### config.mk
export PLATFORM = asap7
export DESIGN_NAME = fpu_mul_iter
export DESIGN_NICKNAME = d
export VERILOG_FILES = /design/src/rtl/fpu_mul_iter.sv
export SDC_FILE = /design/constraint.sdc
export NUM_CORES = 1
export LEC_CHECK = 0
export BUFFER_PORTS_ARGS = -buffer_cell BUFx2_ASAP7_75t_R
export CAP_MARGIN = 20
export CORE_MARGIN = 1
export CORE_UTILIZATION = 30
export CORNER = BC
export DETAILED_ROUTE_END_ITERATION = 6
export HOLD_SLACK_MARGIN = 6.0
export PLACE_DENSITY_LB_ADDON = 0.3
export SLEW_MARGIN = 20
export SYNTH_ARGS = -nofsm -noshare
export SYNTH_HDL_FRONTEND = slang
export SYNTH_SLANG_ARGS = --single-unit
### constraint.sdc
# times in ps, capacitances in fF
create_clock -name clk -period 453 [get_ports clk]
set_input_delay 22.65 -clock clk [delete_from_list [all_inputs] [get_ports clk]]
set_output_delay 22.65 -clock clk [all_outputs]
set_load 0.5 [all_outputs]
### src/rtl/fpu_mul_iter.sv
// Iterative IEEE-754 multiplier: one significand bit per cycle (radix-2 shift-add),
// round-to-nearest-even, saturate to infinity on overflow, flush to zero on underflow.
`timescale 1ns/1ps
module fpu_mul_iter #(
  parameter  int EXP_W = 8,
  parameter  int MAN_W = 23,
  localparam int WIDTH = 1 + EXP_W + MAN_W,
  localparam int BIAS  = (1 << (EXP_W - 1)) - 1
) (
  input  logic             clk,
  input  logic             rst_n,
  input  logic             in_valid,
  output logic             in_ready,
  input  logic [WIDTH-1:0] a,
  input  logic [WIDTH-1:0] b,
  output logic             out_valid,
  input  logic             out_ready,
  output logic [WIDTH-1:0] result,
  output logic             overflow,
  output logic             underflow
);

  localparam int SIG_W  = MAN_W + 1;
  localparam int PROD_W = 2 * SIG_W;
  localparam int XW     = EXP_W + 2;
  localparam int CNT_W  = $clog2(SIG_W + 1);
  localparam logic signed [XW-1:0] EXP_MAX  = XW'((1 << EXP_W) - 1);
  localparam logic signed [XW-1:0] EXP_BIAS = XW'(BIAS);

  typedef enum logic [1:0] {IDLE, MUL, NORM, DONE} state_t;

  state_t state, state_nx;

  // Operand field decode (only consumed on the accept edge)
  logic             sa, sb;
  logic [EXP_W-1:0] ea, eb;
  logic [MAN_W-1:0] ma, mb;
  assign {sa, ea, ma} = a;
  assign {sb, eb, mb} = b;

  logic a_zero, b_zero, a_max, b_max, a_inf, b_inf, a_nan, b_nan, special, accept;
  assign a_zero  = (ea == '0);
  assign b_zero  = (eb == '0);
  assign a_max   = (ea == '1);
  assign b_max   = (eb == '1);
  assign a_inf   = a_max && (ma == '0);
  assign b_inf   = b_max && (mb == '0);
  assign a_nan   = a_max && (ma != '0);
  assign b_nan   = b_max && (mb != '0);
  assign special = a_zero | b_zero | a_max | b_max;

  assign in_ready  = (state == IDLE);
  assign out_valid = (state == DONE);
  assign accept    = in_valid & in_ready;

  logic [WIDTH-1:0] special_res;
  always_comb begin
    // NOTE: every always_comb output gets a default first so no path can infer a latch.
    special_res = {sa ^ sb, {(EXP_W + MAN_W){1'b0}}};
    if (a_nan || b_nan || (a_inf && b_zero) || (b_inf && a_zero))
      special_res = {1'b0, {EXP_W{1'b1}}, 1'b1, {(MAN_W - 1){1'b0}}};
    else if (a_inf || b_inf)
      special_res = {sa ^ sb, {EXP_W{1'b1}}, {MAN_W{1'b0}}};
  end

  logic signed [XW-1:0] exp_in;
  assign exp_in = XW'(ea) + XW'(eb) - EXP_BIAS;

  // Datapath registers
  logic                 sign_r;
  logic signed [XW-1:0] exp_r;
  logic [PROD_W-1:0]    acc, mcand;
  logic [SIG_W-1:0]     mplier;
  logic [CNT_W-1:0]     cnt;

  always_ff @(posedge clk) begin
    if (!rst_n) state <= IDLE;
    else        state <= state_nx;
  end

  always_comb begin
    state_nx = state;
    case (state)
      IDLE:    if (accept) state_nx = special ? DONE : MUL;
      MUL:     if (cnt == CNT_W'(1)) state_nx = NORM;
      NORM:    state_nx = DONE;
      DONE:    if (out_ready) state_nx = IDLE;
      default: state_nx = IDLE;
    endcase
  end

  // NOTE: the shift-add registers are deliberately left out of reset; they are always
  // reloaded on accept and never observed unless the control path says so.
  always_ff @(posedge clk) begin
    if (accept) begin
      sign_r <= sa ^ sb;
      exp_r  <= exp_in;
      acc    <= '0;
      mcand  <= {{SIG_W{1'b0}}, 1'b1, mb};
      mplier <= {1'b1, ma};
    end else if (state == MUL) begin
      if (mplier[0]) acc <= acc + mcand;
      mcand  <= mcand << 1;
      mplier <= mplier >> 1;
    end
  end

  always_ff @(posedge clk) begin
    if (!rst_n)                  cnt <= '0;
    else if (accept && !special) cnt <= CNT_W'(SIG_W);
    else if (state == MUL)       cnt <= cnt - CNT_W'(1);
  end

  // Normalise, round and range-check the finished product
  logic [PROD_W-1:0]    norm_p;
  logic [MAN_W-1:0]     mant, mant_fin;
  logic                 guard, sticky, rnd;
  logic [SIG_W:0]       rsum;
  logic signed [XW-1:0] exp_fin;
  logic [WIDTH-1:0]     norm_res;
  logic                 norm_ovf, norm_unf;

  always_comb begin
    norm_p   = acc[PROD_W-1] ? acc : (acc << 1);
    mant     = norm_p[PROD_W-2 -: MAN_W];
    guard    = norm_p[MAN_W];
    sticky   = |norm_p[MAN_W-1:0];
    rnd      = guard & (sticky | mant[0]);
    rsum     = {1'b0, 1'b1, mant} + (SIG_W + 1)'(rnd);
    // A rounding carry out of the hidden bit means the significand became exactly 2.0
    mant_fin = rsum[SIG_W] ? '0 : rsum[MAN_W-1:0];
    exp_fin  = exp_r + XW'(acc[PROD_W-1]) + XW'(rsum[SIG_W]);
    norm_res = {sign_r, exp_fin[EXP_W-1:0], mant_fin};
    norm_ovf = 1'b0;
    norm_unf = 1'b0;
    if (exp_fin >= EXP_MAX) begin
      norm_res = {sign_r, {EXP_W{1'b1}}, {MAN_W{1'b0}}};
      norm_ovf = 1'b1;
    end else if (exp_fin <= 0) begin
      norm_res = {sign_r, {(EXP_W + MAN_W){1'b0}}};
      norm_unf = 1'b1;
    end
  end

  always_ff @(posedge clk) begin
    if (!rst_n) begin
      result    <= '0;
      overflow  <= 1'b0;
      underflow <= 1'b0;
    end else if (accept && special) begin
      result    <= special_res;
      overflow  <= 1'b0;
      underflow <= 1'b0;
    end else if (state == NORM) begin
      result    <= norm_res;
      overflow  <= norm_ovf;
      underflow <= norm_unf;
    end
  end

endmodule

==> impl_results.md, run 1 <==
* Total negative slack at 0 ps
* Final wirelength at 4.01 mm
* Fin crit period at 427 ps
* Reg power frac at 31.3%
* Layout net count at 1720
* Tot Pwr at 0.00368 W
* Synth unique cells at 44
* Gpl congestion at 0.555
* Max-Cap Viols at 0
* Status: complete, no violations
* CTS Buf Count at 17
* Crit path kind: flip-flop to flip-flop
* M3 track utilization from global routing at 12.7%
* M2 usage at 17.5%
* CTS resizes at 0
* Routed len/inst at 2.18 µm
* Syn Inst Count at 1471
* DR pass1 iterations at 4
* Fraction of synthesis flops using an asynchronous set or reset pin at 0%
* Layout area overhead at 13.0%
* Psw at 0.00136 W
* Die area at 709 µm²
* CP peak stage delay at 47 ps
* Max Fclk at 2340 MHz
* Slowest-stage cell, CP: AO221x1
* M4 Use GR at 1.65%
* Final instance area at 206 µm²
* Post-synthesis share of cell area spent on xor and xnor gates at 10.0%
* Pwr/cell area at 17900 mW/mm²
* DRC viols at 0
* Crit path DAT at 473 ps
* Seq cells post-synth at 172
* CP delay by family, top: simple AND/OR/NAND/NOR gates
* Buf/Inv on CP at 2
* Final Non-Filler Cells at 1836
* Synth area leader: DFFHQNx1
* Max clock buf depth at 2
* Clock root buffer master: BUFx8
* Largest fanout on the critical path at 22
* # port buffers at 103
* Clock Sinks at 172
* Pint at 0.00232 W
* Leakage at 138 nW
* Tcrit/Tclk final at 94.3%
* Largest family of logic cells by synthesized area: compound AO/OA/AOI/OAI gates
* Hold buffers post-CTS at 142
* Post-synthesis simple-gate area fraction at 23.0%
* Vias in the first global route at 12500
* Share of layout cells above drive strength 1 at 45.2%
* WP data required at 498 ps
* Worst skew pair latency at 64 ps
* Placed instance count at 1664
* Total number of yosys warnings at 1
* GR Overflow Total at 0
* Most common flop cell mapped by yosys: DFFHQNx1
* Most frequent cells in the layout: BUFx2, DFFHQNx1, INVx1, AO21x1, NAND2x1
* Adder-Cell Fraction of Synth Area at 4.25%
* Die Width at 26.6 µm
* Commonest non-fill, non-tap cell in the layout: BUFx2
* Final hold violation count at 0
* Sw Share at 36.9%
* Compound-Gate Fraction of Synth Area at 26.5%
* Drt via density at 7.40
* Worst slew margin at 45.5%
* Worst hold path type: input pin to flip-flop
* Pre-CTS setup slack at 34.1 ps
* Final setup vio count at 0
* Grt peak-use layer: M2
* RSZ-0062 raised after global routing: false
* Largest cells by area after synthesis: DFFHQNx1, XNOR2x2, AO21x1, NAND2x1, XOR2x2
* Via Count at 13600
* Mapped Nets at 1546
* Critical path endpoint category: flip-flop
* Gr usage total at 6.81%
* Ports at 104
* Mapped Avg Cell Area at 0.124 µm²
* Die height at 26.6 µm
* Cell Area, Placed at 188 µm²
* Core area at 597 µm²
* Clock skew at 7.76 ps
* Detailed Place HPWL at 3.00 mm
* CTS tree: built
* Antenna viol nets, final at 0
* Largest net degree at the start of global routing at 81
* H-tree Lvls at 4
* Worst-path clk slew at 11 ps
* VDD IR max at 0.00540 V
* First DRT Iteration DRCs at 305
* Synth Cell Area at 182 µm²
* Initial Utilization at 30.5%
* First-pass GRT wire length at 6.28 mm
* Clock network power share at 19.1%
* Max Slew Vio Count at 0
* Worst Setup Slack, final at 25.7 ps
* Register area share after synthesis at 27.6%
* Yosys top cell area share at 27.6%
* ANT cells at 0
* Worst Tran Pin Value at 175 ps
* Row Count at 90
* Combinational Power Share at 49.5%
* Fillers at 2780
* Post-CTS Setup Bufs at 0
* Startpoint Class: flip-flop
* CP cell instances: BUFx3 -> AND2x2 -> AOI211x1 -> AND5x2 -> AND4x1 -> AO221x1 -> NAND2x2 -> OR5x1 -> AND3x2 -> OR5x1 -> BUFx3 -> OAI22x1
==> worst reg2reg max path: stages, from the launching register on <==
cell,delay [ps]
DFFHQNx1,43
BUFx3,30
AND2x2,31
AOI211x1,22
AND5x2,41
AND4x1,32
AO221x1,47
NAND2x2,13
OR5x1,39
AND3x2,20
OR5x1,32
BUFx3,31
OAI22x1,34
==> flip-flops by register name, summed over array words and instances (netlist names), 2 cells and up <==
register / flops
mplier: 24
acc: 48
mcand: 48
cnt: 5
exp_r: 10
result: 32
state: 2
==> kinds of logic (layout without fill, tap and decap cells) <==
group / Yosys count / in the layout
flip-flops: 172 / 172
AND/OR/NAND/NOR: 450 / 450
adder cells (fa/ha/maj): 55 / 55
buffers and inverters: 267 / 452
AO/OA/AOI/OAI: 413 / 413
XOR/XNOR: 114 / 114
==> Yosys cell counts, drive strengths merged, types with 51 or more instances <==
library cell / number
AND3: 60
NAND2: 96
XOR2: 51
OR3: 65
INV: 151
BUF: 116
XNOR2: 63
AND2: 87
OA211: 56
AO21: 102
OAI21: 58
OA21: 60
DFFHQN: 172
==> routing by layer <==
layer	part of all wire [%]	vias up	wire, µm
M3	46	515	1830
M7	0	-	0
M5	2.1	0	83
M6	0	0	0
M4	6.1	79	243
M2	46	7527	1850
M1	-	5457	-
==> metrics by stage <==
step	util, %	hold slack, ps
finish	34.4	9.52
global route	34.4	6.62
CTS	34.4	6.56
detailed placement	31.5	35.6
global placement	31.5	35.5
floorplan	-	27.6
==> final timing paths <==
| kind | from | end | slack (ps) | depth (start not counted) |
|---|---|---|---|---|
| max | acc[47] | result[1] | 26 | 12 |
| max reg2reg | acc[47] | result[1] | 26 | 12 |
| min reg2reg | result[9] | result[9] | 36 | 1 |
| min | b[10] | mcand[10] | 10 | 5 |
==> power by group through the flow <==
stage | Clock (W) | Combinational, W | Sequential [W]
detailed placement | 0 | 0.00177 | 0.00117
global route | 0.000732 | 0.00190 | 0.00117
CTS | 0.000713 | 0.00183 | 0.00115
floorplan | 0 | 0.00176 | 0.00104
global placement | 0 | 0.00176 | 0.00117
finish | 0.000704 | 0.00182 | 0.00115
==> layout make-up <==
type                    instances  area [µm²]  share of cell area (%)
multi-input cells            1032         116                    56.4
flip-flops and latches        172        50.2                    24.4
repair buffers                271        20.1                    9.79
clock buffers                  23        6.93                    3.37
inverters                     151        6.62                    3.22
well taps                     180        5.25                    2.55
clock inverters                 7       0.569                   0.276
(Power assumes the default switching activity.)
==> run 2, diff against run 1 <==
CELL_PAD_IN_SITES_DETAIL_PLACEMENT = 0   (was unset)
CELL_PAD_IN_SITES_GLOBAL_PLACEMENT = 1   (was unset)
RECOVER_POWER = 25   (was unset)
==> run 2 against run 1 <==
Cell area shrank 0.49%. Critical endpoint is now result[10]. Clock skew down 1.6 ps. Via count is 1.3% higher.
==> impl_results.md, run 2 (same netlist as run 1, synthesis figures left out) <==
* Status: complete, no violations
* Final instance area at 205 µm² (-0.49%)
* Total negative slack at 0 ps (unchanged)
* Reg area at 50.2 µm² (unchanged)
* CTS Buf Count at 17 (unchanged)
* RSZ-0062 raised after global routing: false
* Die area at 709 µm² (unchanged)
* CP cell instances: BUFx6f -> AND2x2 -> AOI211x1 -> AND5x2 -> AND4x1 -> AO221x1 -> NAND2x2 -> OR5x1 -> AND3x2 -> OR5x1 -> BUFx6f -> OAI22x1
* Initial Utilization at 30.5% (unchanged)
* Max-Cap Viols at 0 (unchanged)
* Hold buffers post-CTS at 142 (unchanged)
* Max clock buf depth at 2 (unchanged)
* Multi-input logic area at 116 µm² (unchanged)
* ANT cells at 0 (unchanged)
* Clock root buffer master: BUFx8
* Largest net degree at the start of global routing at 81 (unchanged)
* Cell Area, Placed at 187 µm² (-0.33%)
* Antenna viol nets, final at 0 (unchanged)
* Post-CTS Setup Bufs at 0 (unchanged)
* Startpoint Class: flip-flop
* Crit path kind: flip-flop to flip-flop
* Slowest-stage cell, CP: AO221x1
* Sw Share at 38.1% (+1.2 points)
* Largest fanout on the critical path at 38 (+73%)
* Worst hold path type: input pin to flip-flop
* CTS resizes at 0 (unchanged)
* Vias in the first global route at 12500 (+0.32%)
* Worst reg-to-reg path cell count at 12 (unchanged)
* RR Startpoint: acc[47]
* CP peak stage delay at 46 ps (about the same)
* Pwr/cell area at 17900 mW/mm² (-0.13%)
* Via Count at 13800 (+1.3%)
* Fin crit period at 424 ps (-3.07 ps)
* VDD IR max at 0.00413 V (-23%)
* Layout area overhead at 12.5%
* First-pass GRT wire length at 6.56 mm (+4.4%)
* Worst-path clk slew at 16 ps (+5 ps)
* Worst skew pair latency at 63 ps (about the same)
* Fillers at 2809 (+1.0%)
* Share of layout cells above drive strength 1 at 44.9% (-0.27 points)
* Die height at 26.6 µm (unchanged)
* Commonest non-fill, non-tap cell in the layout: BUFx2
* H-tree Lvls at 4 (unchanged)
* Core area at 597 µm² (unchanged)
* Worst Tran Pin Value at 246 ps (+71.1 ps)
* Crit path DAT at 472 ps (about the same)
* Flop2flop setup slack at 29 ps (+3 ps)
* Routed len/inst at 2.34 µm (+7.2%)
* Biggest regs: acc (48), mcand (48), result (32)
* Critical path endpoint category: flip-flop
* Worst setup path startpoint: acc[47]
* Clock Sinks at 172 (unchanged)
* Most frequent cells in the layout: BUFx2, DFFHQNx1, INVx1, AO21x1, NAND2x1
* First DRT Iteration DRCs at 292 (-4.3%)
* Max Fclk at 2360 MHz (+0.72%)
* Die Width at 26.6 µm (unchanged)
* Row Count at 90 (unchanged)
* Final wirelength at 4.28 mm (+6.8%)
* Leakage at 137 nW (-1.1%)
* Detailed Place HPWL at 3.15 mm (+5.2%)
* Combinational Power Share at 49.7% (+0.2 points)
* Max Slew Vio Count at 0 (unchanged)
* DRC viols at 0 (unchanged)
* # port buffers at 103 (unchanged)
* GR Overflow Total at 0 (unchanged)
* Clock network power share at 18.3% (-0.8 points)
* Ports at 104 (unchanged)
* Gr usage total at 7.26% (+0.45 points)
* DR pass1 iterations at 4 (unchanged)
* Critical path depth at 12 (unchanged)
* CP delay by family, top: simple AND/OR/NAND/NOR gates
* Final Non-Filler Cells at 1828 (-0.44%)
* CTS tree: built
* Final hold violation count at 0 (unchanged)
* Clock skew at 6.14 ps (-1.61 ps)
* Layout net count at 1711 (-0.52%)
* Reg2reg end: result[10]
* Tcrit/Tclk final at 93.6% (-0.68 points)
* Worst Setup EP: result[10]
* Final setup vio count at 0 (unchanged)
* Buf/Inv on CP at 2 (unchanged)
* Worst slew margin at 23.2% (-22 points)
* Placed instance count at 1655 (-0.54%)
* Gpl congestion at 0.559 (+0.61%)
* Reg power frac at 32.0% (+0.7 points)
* Drt via density at 7.53 (+1.8%)
* WP data required at 501 ps (+2 ps)
* Pint at 0.00226 W (-2.5%)
* Psw at 0.00139 W (+2.7%)
## run 2: cell count changes in the layout (fill, tap and decap cells not counted)
| cell | previous run | this run |
|---|---|---|
| BUFx6f | 0 | 2 |
| INVx3 | 5 | 3 |
| BUFx4f | 2 | 1 |
| BUFx3 | 26 | 12 |
| CKINVDCx5p33 | 0 | 1 |
| BUFx2 | 246 | 250 |
| INVx5 | 2 | 3 |
| INVx6 | 0 | 3 |
| BUFx24 | 3 | 1 |
## run 2: layer usage
metal  track usage [%]  routed length [µm]
M3                14.3                2060
M5                1.45                  81
M2                17.8                1910
M7                   0                   0
M4                1.72                 228
M6                   0                   0
## run 2: layout make-up
cell class / count / share of cell area (%)
Multi-Input combinational cell: 1032 / 56.7
Clock inverter: 10 / 0.584
Timing Repair Buffer: 262 / 9.49
Inverter: 151 / 3.23
Tap cell: 180 / 2.56
Sequential cell: 172 / 24.5
Clock buffer: 21 / 2.94
## run 2: worst min-delay path: cells and delay by family
kind / cells / cell delay [ps]
compound gates: 2 / 25
buf+inv: 3 / 37
## run 2: through the flow
step	power [W]	util, %	worst slack, ps	hold slack [ps]
final	0.00366	34.3	28.8	9.99
after global routing	0.00378	34.3	18.1	7.33
after CTS	0.00366	34.3	37.6	6.11
after detailed placement	0.00295	31.4	44.7	35.4
after global placement	0.00295	31.4	48.2	35.2
after floorplan	0.00280	-	99.8	27.6
## run 2: power by group through the flow
| stage | combinational [W] | sequential [W] | clock, W |
|---|---|---|---|
| CTS | 0.00182 | 0.00117 | 0.000675 |
| finish | 0.00182 | 0.00117 | 0.000668 |
| floorplan | 0.00176 | 0.00104 | 0 |
| global placement | 0.00176 | 0.00119 | 0 |
| global route | 0.00190 | 0.00119 | 0.000694 |
| detailed placement | 0.00176 | 0.00119 | 0 |
## run 2: worst min path at each step
stage,startpoint,end,slack (ps),cells past startpoint
2_1_floorplan,rst_n,result[22],28,2
3_3_place_gp,result[6],result[6],35,1
3_5_place_dp,result[18],result[18],35,1
4_1_cts,a[3],mplier[3],6,5
5_1_grt,b[23],exp_r[0],7,4
6_report,b[20],mcand[20],10,5
